## src/rtl/sort_pkg.sv

```systemverilog
// Shared types and sizing constants for the 3-value sorter front end.
package sort_pkg;

  typedef enum logic [1:0] {
    ST_FILL   = 2'd0,
    ST_STROBE = 2'd1,
    ST_SETTLE = 2'd2,
    ST_HOLD   = 2'd3
  } state_t;

  localparam int WIDTH_DEF = 8;
  localparam int CNT_W     = 4;

endpackage

```

## src/rtl/sort_feeder.sv

```systemverilog
// Packs three stream bytes into stable sorter operands, strobes SORT and
// holds the triplet through a settle window until the consumer acknowledges.
//
// state      | meaning
// -----------+------------------------------------------------------------
// ST_FILL    | accepting bytes into A/B/C, in_ready high
// ST_STROBE  | one-cycle SORT pulse, operands frozen
// ST_SETTLE  | waiting for the sorter network to settle
// ST_HOLD    | trip_valid high until trip_ack
module sort_feeder
  import sort_pkg::*;
#(
  parameter int               WIDTH  = WIDTH_DEF,
  parameter logic [WIDTH-1:0] PAD    = '0,
  parameter int               SETTLE = 2
) (
  input  logic             clk,
  input  logic             rst_n,
  input  logic [WIDTH-1:0] in_data,
  input  logic             in_valid,
  input  logic             in_last,
  output logic             in_ready,
  output logic [WIDTH-1:0] A,
  output logic [WIDTH-1:0] B,
  output logic [WIDTH-1:0] C,
  output logic             SORT,
  output logic [1:0]       n_valid,
  output logic             trip_valid,
  input  logic             trip_ack
);

  localparam logic [CNT_W-1:0] SETTLE_LOAD = CNT_W'(SETTLE - 1);

  state_t             r_state;
  logic [1:0]         r_idx;
  logic [CNT_W-1:0]   r_cnt;
  logic [WIDTH-1:0]   r_a, r_b, r_c;
  logic               r_sort;
  logic [1:0]         r_nvalid;
  logic               w_accept;
  logic               w_done;

  // No path from in_valid; rst_n gating keeps the stream stalled during reset.
  assign in_ready = (r_state == ST_FILL) && rst_n;
  assign w_accept = in_valid && (r_state == ST_FILL);
  assign w_done   = in_last || (r_idx == 2'd2);

  always_ff @(posedge clk or negedge rst_n) begin
    if (!rst_n) begin
      r_state  <= ST_FILL;
      r_idx    <= 2'd0;
      r_cnt    <= '0;
      r_a      <= '0;
      r_b      <= '0;
      r_c      <= '0;
      r_sort   <= 1'b0;
      r_nvalid <= 2'd0;
    end else begin
      case (r_state)
        ST_FILL: begin
          if (w_accept) begin
            case (r_idx)
              2'd0:    r_a <= in_data;
              2'd1:    r_b <= in_data;
              default: r_c <= in_data;
            endcase
            r_idx <= r_idx + 2'd1;
            if (w_done) begin
              r_state  <= ST_STROBE;
              r_sort   <= 1'b1;
              r_nvalid <= r_idx + 2'd1;
              // Short group: fill the untouched upper slots in the same edge.
              if (r_idx == 2'd0) begin
                r_b <= PAD;
                r_c <= PAD;
              end else if (r_idx == 2'd1) begin
                r_c <= PAD;
              end
            end
          end
        end
        ST_STROBE: begin
          r_sort  <= 1'b0;
          r_cnt   <= SETTLE_LOAD;
          r_state <= ST_SETTLE;
        end
        ST_SETTLE: begin
          if (r_cnt == '0) r_state <= ST_HOLD;
          else             r_cnt   <= r_cnt - 1'b1;
        end
        ST_HOLD: begin
          if (trip_ack) begin
            r_state <= ST_FILL;
            r_idx   <= 2'd0;
          end
        end
        default: r_state <= ST_FILL;
      endcase
    end
  end

  assign A          = r_a;
  assign B          = r_b;
  assign C          = r_c;
  assign SORT       = r_sort;
  assign n_valid    = r_nvalid;
  assign trip_valid = (r_state == ST_HOLD);

endmodule

```

## config.mk

```make
export PLATFORM = asap7
export DESIGN_NAME = sort_feeder
export DESIGN_NICKNAME = d
export VERILOG_FILES = /design/src/rtl/sort_pkg.sv /design/src/rtl/sort_feeder.sv
export SDC_FILE = /design/constraint.sdc
export NUM_CORES = 1
export LEC_CHECK = 0
export BUFFER_PORTS_ARGS = -buffer_cell BUFx2_ASAP7_75t_R
export CORE_ASPECT_RATIO = 1.4
export CORE_MARGIN = 3
export CORE_UTILIZATION = 35
export CORNER = BC
export DETAILED_ROUTE_END_ITERATION = 12
export GPL_TIMING_DRIVEN = 0
export HOLD_SLACK_MARGIN = 3.0
export PLACE_DENSITY_LB_ADDON = 0.3
export SYNTH_ARGS = -nofsm -noshare
export SYNTH_HDL_FRONTEND = slang
export SYNTH_SLANG_ARGS = --single-unit
```

## constraint.sdc

```tcl
# times in ps, capacitances in fF
create_clock -name clk -period 144 [get_ports clk]
set_input_delay 21.6 -clock clk [delete_from_list [all_inputs] [get_ports clk]]
set_output_delay 21.6 -clock clk [all_outputs]
set_load 10 [all_outputs]
```

==> flow_summary.yaml, run 1 <==
status:
  status: "finished, violations left"
  violations: "setup timing"
synth:
  syn_area_sq_um: 23.5
  synth-xor-area-share_pct: 0.682
  synth_top_area_cell: "DFFASRHQNx1"
  syn_inst: 154
  yosysSeqAreaShare_pct: 56.5
  synth_compound_area_share_pct: 21.2
  synth.area.top_cells: "DFFASRHQNx1, INVx1, AO21x1"
  yosys_warnings: 1
  synth-seq-cells: 35
  syn_area_per_cell_sq_um: 0.153
  synthAdderAreaFrac_pct: 0
  yosys.cell_types.count: 28
  synth_comb_area_leader: "compound AO/OA/AOI/OAI gates"
  yosysTopAreaCellShare_pct: 56.5
  synthSimpleGateAreaFrac_pct: 11.5
place:
  place_congestion: 0.516
  placed_cell_area_sq_um: 30.1
  dp_hpwl_microns: 417
  place_ws_ps: -10.9
  port_buffers: 40
finish:
  synthToLayoutAreaGrowth_pct: 47.6
  n_antenna_cell: 0
  final_area_sq_um: 34.7
  fin_util_pct: 53.5
  nNetsFinal: 281
  drive_above_1_share_pct: 39.4
worst_setup_path:
  critPathKind: "register to output pin"
  critPathLaunchType: "register"
  critPathCaptureType: "output pin"
  crit_fanout: 4
  critPathArrivalTime_ps: 146
  crit_required_ps: 122
floorplan:
  rows: 35
  die_area_sq_um: 203
  die_x_microns: 12.9
  start_util_pct: 36.3
  die_h_microns: 15.7
  io_pins: 42
  core_area_sq_um: 64.8
sta:
  clock_skew_ps: 3.57
  finalCritPeriodShare_pct: 116
  holdWs_ps: 5.98
  rsz0062_at_grt: "yes"
  tightest_slew_ps: 99.2
  setup_viol: 29
  slew_viol_final: 0
  setup_ws_ps: -23.5
  clock.fmax_ghz: 5.97
  final_hold_viol_count: 0
  period_needed_ps: 167
  slew_headroom_pct: 69.0
run:
  maxCapViolCount: 0
grt:
  grt-ovfl-total: 0
  grtUsageTotal_pct: 3.45
  grt_pass1_vias: 1697
  grt_max_degree: 30
  grt_first_pass_wirelength_microns: 885
routing:
  drc: 0
  wl_per_cell_microns: 1.72
  finalWirelength_microns: 584
  drt_iter0_drc: 92
  vias: 1807
  ant_nets: 0
  first_pass_iters: 2
  routed_via_density: 5.33
clocking:
  insertion_delay_ps: 38
  cts_tree: "done"
  clockBufferDepth: 2
  cts.htree.levels: 2
  clock-sinks: 35
  cts_buffers: 5
  clk_pin_slew_worst_paths_ps: 27
  root_buffer: "BUFx2"
hold_path:
  hold_path_class: "input pin to register"
power_and_ir_drop:
  p_per_area_nw_per_um2: 71400
  power_leakage_nw: 16.6
  vdd_drop_max_v: 0.00940
[layer usage]
layer | routed length, microns | share of wire, % | track usage (%)
M7 | 0 | 0 | 0
M6 | 0 | 0 | 0
M5 | 27 | 4.6 | 1.76
M4 | 67 | 11 | 1.50
M3 | 273 | 47 | 6.49
M2 | 215 | 37 | 7.17
[worst paths after layout]
| kind | from | slack, ps | depth (start not counted) | end |
|---|---|---|---|---|
| worst min register to register | C[1]$_DFFE_PN0P_ | 47 | 2 | C[1]$_DFFE_PN0P_ |
| worst max-delay path | r_state[0]$_DFFE_PN0P_ | -23 | 3 | in_ready |
| min in group asynchronous | rst_n | 12 | 2 | B[4]$_DFFE_PN0P_ |
| max in group asynchronous | rst_n | 109 | 2 | r_cnt[3]$_DFFE_PN0P_ |
| worst max register to register | r_state[1]$_DFFE_PN0P_ | -17 | 5 | A[5]$_DFFE_PN0P_ |
| worst min-delay path | in_data[4] | 6 | 3 | A[4]$_DFFE_PN0P_ |
[metrics by stage]
| stage | setup TNS, ps | total power [mW] | std cells |
|---|---|---|---|
| final | -233 | 2.48 | 339 |
| after CTS | -95.6 | 2.39 | 331 |
| after detailed placement | -57.0 | 2.01 | 298 |
| after floorplan | -4.97 | 1.74 | 188 |
| after global placement | -56.2 | 2.00 | 298 |
| after global routing | -326 | 2.57 | 339 |
[worst max-delay path: stages (launching register included)]
cell and delay (ps):
DFFASRHQNx1 51, BUFx6f 18, AND3x1 20, BUFx6f 17
[cell type report]
cell class / instances / area, sq um
fillers: 338 / 30.1
plain buffers: 7 / 0.904
tie cells: 35 / 1.53
clock buffers: 7 / 0.773
repair buffers: 71 / 6.23
well taps: 70 / 2.04
flip-flops and latches: 35 / 13.3
clock inverters: 1 / 0.0729
multi-input cells: 77 / 8.25
inverters: 36 / 1.63
[synth_stat cells]
master and number:
AO32x1 8, NOR2x1 9, AO21x2 2, AO21x1 17, INVx2 1, AND4x1 1
BUFx2 3, AO221x1 1, OR3x1 2, AOI21x1 2, AO22x1 8, XNOR2x2 1
OA22x2 1, DFFASRHQNx1 35, NOR3x1 1, AND5x1 1, NAND2x1 2, AND2x4 1
OAI21x1 5, BUFx3 3, NOR2x2 1, AND3x1 6, OA21x2 2, AND4x2 1
INVx1 35, TIEHIx1 1, BUFx12f 1, AND2x2 3
[cell families after synthesis]
| family | count (synthesis) |
|---|---|
| buf+inv | 43 |
| other cells | 1 |
| compound gates | 46 |
| simple gates | 28 |
| xor+xnor | 1 |
| flops | 35 |
[layout by cell type, fill, tap and decap left out, drive strengths merged, types with 2 or more instances in the layout]
cell / n
OAI21: 6
OR3: 2
AO21: 19
BUF: 85
NAND2: 2
AND3: 6
TIEHI: 35
INV: 37
AO22: 8
AO32: 8
AND2: 5
AND4: 2
NOR2: 10
DFFASRHQN: 35
OA21: 2
AOI21: 2
[sequential cells by signal, indices dropped and copies added (netlist names)]
| register | flops |
|---|---|
| A | 8 |
| B | 8 |
| C | 8 |
| r_cnt | 4 |
| n_valid | 2 |
| r_idx | 2 |
| r_state | 2 |
| SORT | 1 |
[what timing repair did]
item / CTS / global route
resized for setup: 23 / 27
endpoints found under the hold margin: 31 / 0
setup buffers: 10 / 7
hold buffers: 14 / 0
pin swaps: 11 / 7
endpoints found under the setup margin: 36 / 47
cloned: 1 / 2
[power breakdown]
group	leakage, nW	switching [mW]	internal, mW
clock network	0.647	0.128	0.129
registers	3.84	0.0866	0.577
logic	12.1	0.945	0.614
(Power assumes the default switching activity.)
==> run 2, diff against run 1 <==
--- a/config.mk
+++ b/config.mk
@@ -8,12 +8,12 @@
 export BUFFER_PORTS_ARGS = -buffer_cell BUFx2_ASAP7_75t_R
 export CORE_ASPECT_RATIO = 1.4
 export CORE_MARGIN = 3
-export CORE_UTILIZATION = 35
+export CORE_UTILIZATION = 49
 export CORNER = BC
 export DETAILED_ROUTE_END_ITERATION = 12
 export GPL_TIMING_DRIVEN = 0
 export HOLD_SLACK_MARGIN = 3.0
-export PLACE_DENSITY_LB_ADDON = 0.3
+export PLACE_DENSITY = 0.77
 export SYNTH_ARGS = -nofsm -noshare
 export SYNTH_HDL_FRONTEND = slang
 export SYNTH_SLANG_ARGS = --single-unit
==> run 2 against run 1 <==
  * Clock-buffer cell count unchanged
  * Final cell count decreased by 1.8%
  * Final area grew 1.8%
  * Setup slack better by 4.9 ps
  * Maximum frequency rose by 3.0%
  * Power up 2.5%
  * Flip-flop and latch count unchanged
  * Via count grew 4.0%
  * Non-clock buffer count rose by 7
  * The flow still finishes with violations (setup timing)
  * Routed wire length up 6.2%
  * Combinational power up 4%
  * Die area fell by 17%
==> flow_summary.yaml, run 2 (synthesis gave the netlist of run 1 again) <==
routing:
  routed_via_density: 5.65
  drc: 0
  wl_per_cell_microns: 1.86
  drt-m2-wl_microns: 203
  ant_nets: 0
  wl_m4_microns: 69
  drt_iter0_drc: 23
  vias: 1880
  first_pass_iters: 4
  wl_m3_microns: 325
  finalWirelength_microns: 620
power_and_ir_drop:
  p_total_mw: 2.54
  vdd_drop_max_v: 0.0307
  p_per_area_nw_per_um2: 71900
  power_leakage_nw: 17.5
clocking:
  cts_tree: "done"
  insertion_delay_ps: 38
  clockBufferDepth: 2
  root_buffer: "BUFx2"
  cts.htree.levels: 2
  clock-sinks: 35
  clk_pin_slew_worst_paths_ps: 23
  cts_buffers: 5
sta:
  clock_skew_ps: 3.32
  finalCritPeriodShare_pct: 113
  slew_headroom_pct: 75.5
  slew_viol_final: 0
  clock.fmax_ghz: 6.15
  rsz0062_at_grt: "yes"
  setup_ws_ps: -18.6
  period_needed_ps: 163
  setup_viol: 31
  final_hold_viol_count: 0
  tightest_slew_ps: 78.3
hold_path:
  min_to: "A[4]$_DFFE_PN0P_"
  hold_path_class: "input pin to register"
  holdPathStages: 3
  hold_start: "in_data[4]"
place:
  placed_cell_area_sq_um: 29.7
  dp.cells: 286
  port_buffers: 40
  dp_hpwl_microns: 408
  place_congestion: 0.495
worst_setup_path:
  reg2reg_from: "r_state[0]$_DFFE_PN0P_"
  crit_fanout: 4
  rr_worst_depth: 5
  critPathMaxStageDelay_ps: 48
  critPathTopFamily: "flip-flops"
  regToRegSetupSlack_ps: -18
  critPathLaunchType: "register"
  critPathCaptureType: "output pin"
  critPathArrivalTime_ps: 141
  crit_required_ps: 122
  path_cells: "BUFx6f, AND3x1, BUFx6f"
  worstReg2RegEnd: "A[5]$_DFFE_PN0P_"
  slowest_stage: "DFFASRHQNx1"
  cp_num_cells: 3
  path_buf_inv: 2
  crit_top_cell: "BUFx6f"
  critPathKind: "register to output pin"
floorplan:
  die_x_microns: 11.9
  die_area_sq_um: 168
  start_util_pct: 51.9
  die_h_microns: 14.2
  rows: 29
  core_area_sq_um: 45.2
  io_pins: 42
grt:
  grt-ovfl-total: 0
  grt_first_pass_wirelength_microns: 907
  grt_pass1_vias: 1775
  grt_max_degree: 25
  grtUsageTotal_pct: 4.35
run:
  maxCapViolCount: 0
finish:
  n_antenna_cell: 0
  nNetsFinal: 288
  drive_above_1_share_pct: 41.8
  final_cell_mix: "BUFx2, DFFASRHQNx1, TIEHIx1, INVx1, BUFx3"
  nFillCells: 212
  final_area_sq_um: 35.3
  stdcell_count: 333
  final_common_cell: "BUFx2"
  synthToLayoutAreaGrowth_pct: 50.3
status:
  status: "finished, violations left"
  violations: "setup timing"
run 2: worst max-delay path by stage:
stage                                 from                   end
global placement                     rst_n              in_ready
finish              r_state[0]$_DFFE_PN0P_              in_ready
detailed placement                   rst_n              in_ready
global route        r_state[0]$_DFFE_PN0P_              in_ready
floorplan           r_state[1]$_DFFE_PN0P_  r_idx[1]$_DFFE_PN0P_
CTS                 r_state[0]$_DFFE_PN0P_              in_ready
run 2: metal layers:
metal / up-vias / global-route usage, % / part of all wire, %
M7: - / 0 / 0
M6: 0 / 0 / 0
M5: 0 / 1.43 / 3.4
M4: 21 / 2.62 / 11
M3: 124 / 9.31 / 52
M2: 1020 / 7.77 / 33
M1: 715 / - / -
run 2: tightest hold or removal path, delay by kind of cell:
family                 cells  cell delay [ps]
buffers and inverters      2               24
AOI/OAI and AO/OA          1               14
run 2: report_power, final:
part | internal [mW] | switching [mW] | leakage [nW]
clock | 0.125 | 0.118 | 0.598
combinational | 0.651 | 0.979 | 13.1
sequential | 0.577 | 0.0901 | 3.84
run 2: layout make-up:
| class | instances | area, sq um | share of cell area, % |
|---|---|---|---|
| sequential | 35 | 13.3 | 37.6 |
| multi-input combinational | 77 | 8.72 | 24.7 |
| timing repair buffer | 78 | 6.81 | 19.3 |
| tap | 58 | 1.69 | 4.79 |
| inverter | 36 | 1.60 | 4.54 |
| tie | 35 | 1.53 | 4.33 |
| buffer | 7 | 0.933 | 2.64 |
| clock buffer | 7 | 0.773 | 2.19 |
run 2: per-stage QoR:
stage / setup slack (ps) / setup TNS, ps / utilization (%) / hold WS, ps
after CTS: -18.8 / -214 / 75.4 / 7.38
after global routing: -24.3 / -502 / 78.1 / 6.19
after detailed placement: -10.2 / -49.9 / 65.7 / 32.4
final: -18.6 / -349 / 78.1 / 7.90
after global placement: -10.4 / -47.4 / 65.7 / 32.2
after floorplan: -4.32 / -4.97 / - / 4.70
run 2: what timing repair did:
item / in CTS / in global routing
gates cloned: 4 / 0
setup buffers: 14 / 7
hold buffers: 15 / 0
endpoints found under the setup margin: 28 / 50
hold endpoints to repair: 27 / 0
gates resized for setup: 27 / 21
pin swaps: 20 / 8
==> run 3, diff against run 2 <==
--- a/config.mk
+++ b/config.mk
@@ -8,12 +8,13 @@
 export BUFFER_PORTS_ARGS = -buffer_cell BUFx2_ASAP7_75t_R
 export CORE_ASPECT_RATIO = 1.4
 export CORE_MARGIN = 3
-export CORE_UTILIZATION = 49
+export CORE_UTILIZATION = 40
 export CORNER = BC
+export CTS_CLUSTER_SIZE = 8
 export DETAILED_ROUTE_END_ITERATION = 12
 export GPL_TIMING_DRIVEN = 0
 export HOLD_SLACK_MARGIN = 3.0
-export PLACE_DENSITY = 0.77
+export PLACE_DENSITY = 0.66
 export SYNTH_ARGS = -nofsm -noshare
 export SYNTH_HDL_FRONTEND = slang
 export SYNTH_SLANG_ARGS = --single-unit
==> constraint.sdc (replaced) <==
# times in ps, capacitances in fF
create_clock -name clk -period 144 [get_ports clk]
set_input_delay 21.6 -clock clk [delete_from_list [all_inputs] [get_ports clk]]
set_output_delay 21.6 -clock clk [all_outputs]
set_load 1 [all_outputs]
==> run 3 against run 2 <==
  * The flow still finishes with violations (setup timing)
  * Clock power decreased by 2%
  * Global-route usage decreased by 0.55 points
  * Die area increased by 12%
  * Setup slack improved by 3.4 ps
  * Power decreased by 27%
  * Highest routed layer unchanged
==> flow_summary.yaml, run 3 (synthesis gave the netlist of run 1 again) <==
worst_setup_path:
  path_cells: "BUFx6f, AND3x1, BUFx3"
  critPathKind: "register to output pin"
  slowest_stage: "DFFASRHQNx1"
  path_buf_inv: 2
  critPathMaxStageDelay_ps: 51
  reg2reg_from: "r_state[1]$_DFFE_PN0P_"
  critPathCaptureType: "output pin"
  critPathLaunchType: "register"
  critPathArrivalTime_ps: 138
  critPathTopFamily: "flip-flops"
  worstReg2RegEnd: "A[5]$_DFFE_PN0P_"
  rr_worst_depth: 6
  crit_required_ps: 122
  crit_fanout: 4
  regToRegSetupSlack_ps: -15
finish:
  final_common_cell: "BUFx2"
  nFillCells: 312
  fin_util_pct: 60.9
  nNetsFinal: 276
  drive_above_1_share_pct: 39.0
  final_cell_mix: "BUFx2, DFFASRHQNx1, TIEHIx1, INVx1, AO21x1"
  n_antenna_cell: 0
  synthToLayoutAreaGrowth_pct: 43.9
  stdcell_count: 328
grt:
  grt_first_pass_wirelength_microns: 911
  grt_pass1_vias: 1706
  grt-ovfl-total: 0
  grt_max_degree: 28
  grtUsageTotal_pct: 3.80
floorplan:
  io_pins: 42
  die_area_sq_um: 188
  core_area_sq_um: 55.5
  die_h_microns: 15.1
  rows: 32
  start_util_pct: 42.3
  die_x_microns: 12.5
sta:
  tightest_slew_ps: 90.2
  setup_viol: 28
  rsz0062_at_grt: "yes"
  setup_ws_ps: -15.2
  final_hold_viol_count: 0
  clock_skew_ps: 3.28
  finalSetupTns_ps: -256
  finalCritPeriodShare_pct: 111
  clock.fmax_ghz: 6.28
  slew_headroom_pct: 71.8
  period_needed_ps: 159
  slew_viol_final: 0
power_and_ir_drop:
  power_leakage_nw: 15.7
  p_total_mw: 1.86
  vdd_drop_max_v: 0.00920
  p_per_area_nw_per_um2: 55200
routing:
  first_pass_iters: 3
  wl_m4_microns: 76
  wl_m3_microns: 270
  drt_iter0_drc: 36
  wl_per_cell_microns: 1.75
  ant_nets: 0
  vias: 1796
  finalWirelength_microns: 573
  drc: 0
  routed_via_density: 5.48
  drt-m2-wl_microns: 204
clocking:
  clockBufferDepth: 2
  root_buffer: "BUFx2"
  insertion_delay_ps: 38
  clk_pin_slew_worst_paths_ps: 24
  clock-sinks: 35
  cts_tree: "done"
  cts.htree.levels: 2
  cts_buffers: 5
place:
  place_ws_ps: -6.99
  dp.cells: 292
  port_buffers: 40
  place_congestion: 0.497
  dp_hpwl_microns: 410
status:
  violations: "setup timing"
  status: "finished, violations left"
hold_path:
  holdPathStages: 3
  hold_start: "in_data[1]"
  hold_path_class: "input pin to register"
  min_to: "A[1]$_DFFE_PN0P_"
run:
  maxCapViolCount: 0
[run 3: worst min-delay path, delay by kind of cell]
family | cells | cell delay [ps]
buffers and inverters | 2 | 24
AO/OA/AOI/OAI | 1 | 14
[run 3: cell type report]
class                           count  area (sq um)  share of cell area, %
Tie cell                           35          1.53                   4.53
Buffer                              7         0.904                   2.67
Clock buffer                        8         0.787                   2.33
Tap cell                           64          1.87                   5.52
Sequential cell                    35          13.3                   39.2
Inverter                           36          1.59                   4.70
Timing Repair Buffer               66          5.35                   15.8
Multi-Input combinational cell     77          8.51                   25.2
[run 3: per-stage QoR]
step	hold WS [ps]	area [sq um]
floorplan	4.70	25.0
global placement	32.5	29.8
detailed placement	33.1	29.8
CTS	6.09	33.2
global route	5.04	33.8
finish	7.21	33.8
[run 3: worst max-delay path by stage]
stage                      startpoint                to  slack, ps  depth (start not counted)
3_3_place_gp   r_state[1]$_DFFE_PN0P_  A[5]$_DFFE_PN0P_         -6                          5
4_1_cts        r_state[0]$_DFFE_PN0P_          in_ready        -16                          3
2_1_floorplan  r_state[1]$_DFFE_PN0P_  A[5]$_DFFE_PN0P_       -0.3                          5
5_1_grt        r_state[0]$_DFFE_PN0P_          in_ready        -22                          3
3_5_place_dp   r_state[1]$_DFFE_PN0P_  A[5]$_DFFE_PN0P_         -7                          5
6_report       r_state[0]$_DFFE_PN0P_          in_ready        -15                          3
[run 3: what timing repair did]
| action | in CTS | in global routing |
|---|---|---|
| setup endpoints to repair | 26 | 30 |
| cloned | 3 | 0 |
| hold buffers | 15 | 0 |
| hold endpoints to repair | 27 | 0 |
| resized for setup | 15 | 5 |
| setup buffers | 7 | 3 |
| pin swaps | 14 | 2 |
[run 3: power breakdown]
group,leakage (nW),internal (mW),total [mW],switching [mW]
Combinational,11.3,0.518,0.946,0.427
Clock,0.565,0.118,0.238,0.120
Sequential,3.84,0.577,0.681,0.104
[run 3: metal layers]
| layer | part of all wire [%] | up-vias | GRT usage, % |
|---|---|---|---|
| M1 | - | 692 | - |
| M2 | 36 | 989 | 7.42 |
| M3 | 47 | 94 | 7.33 |
| M4 | 13 | 21 | 2.68 |
| M5 | 3.8 | 0 | 1.19 |
| M6 | 0 | 0 | 0 |
| M7 | 0 | - | 0 |
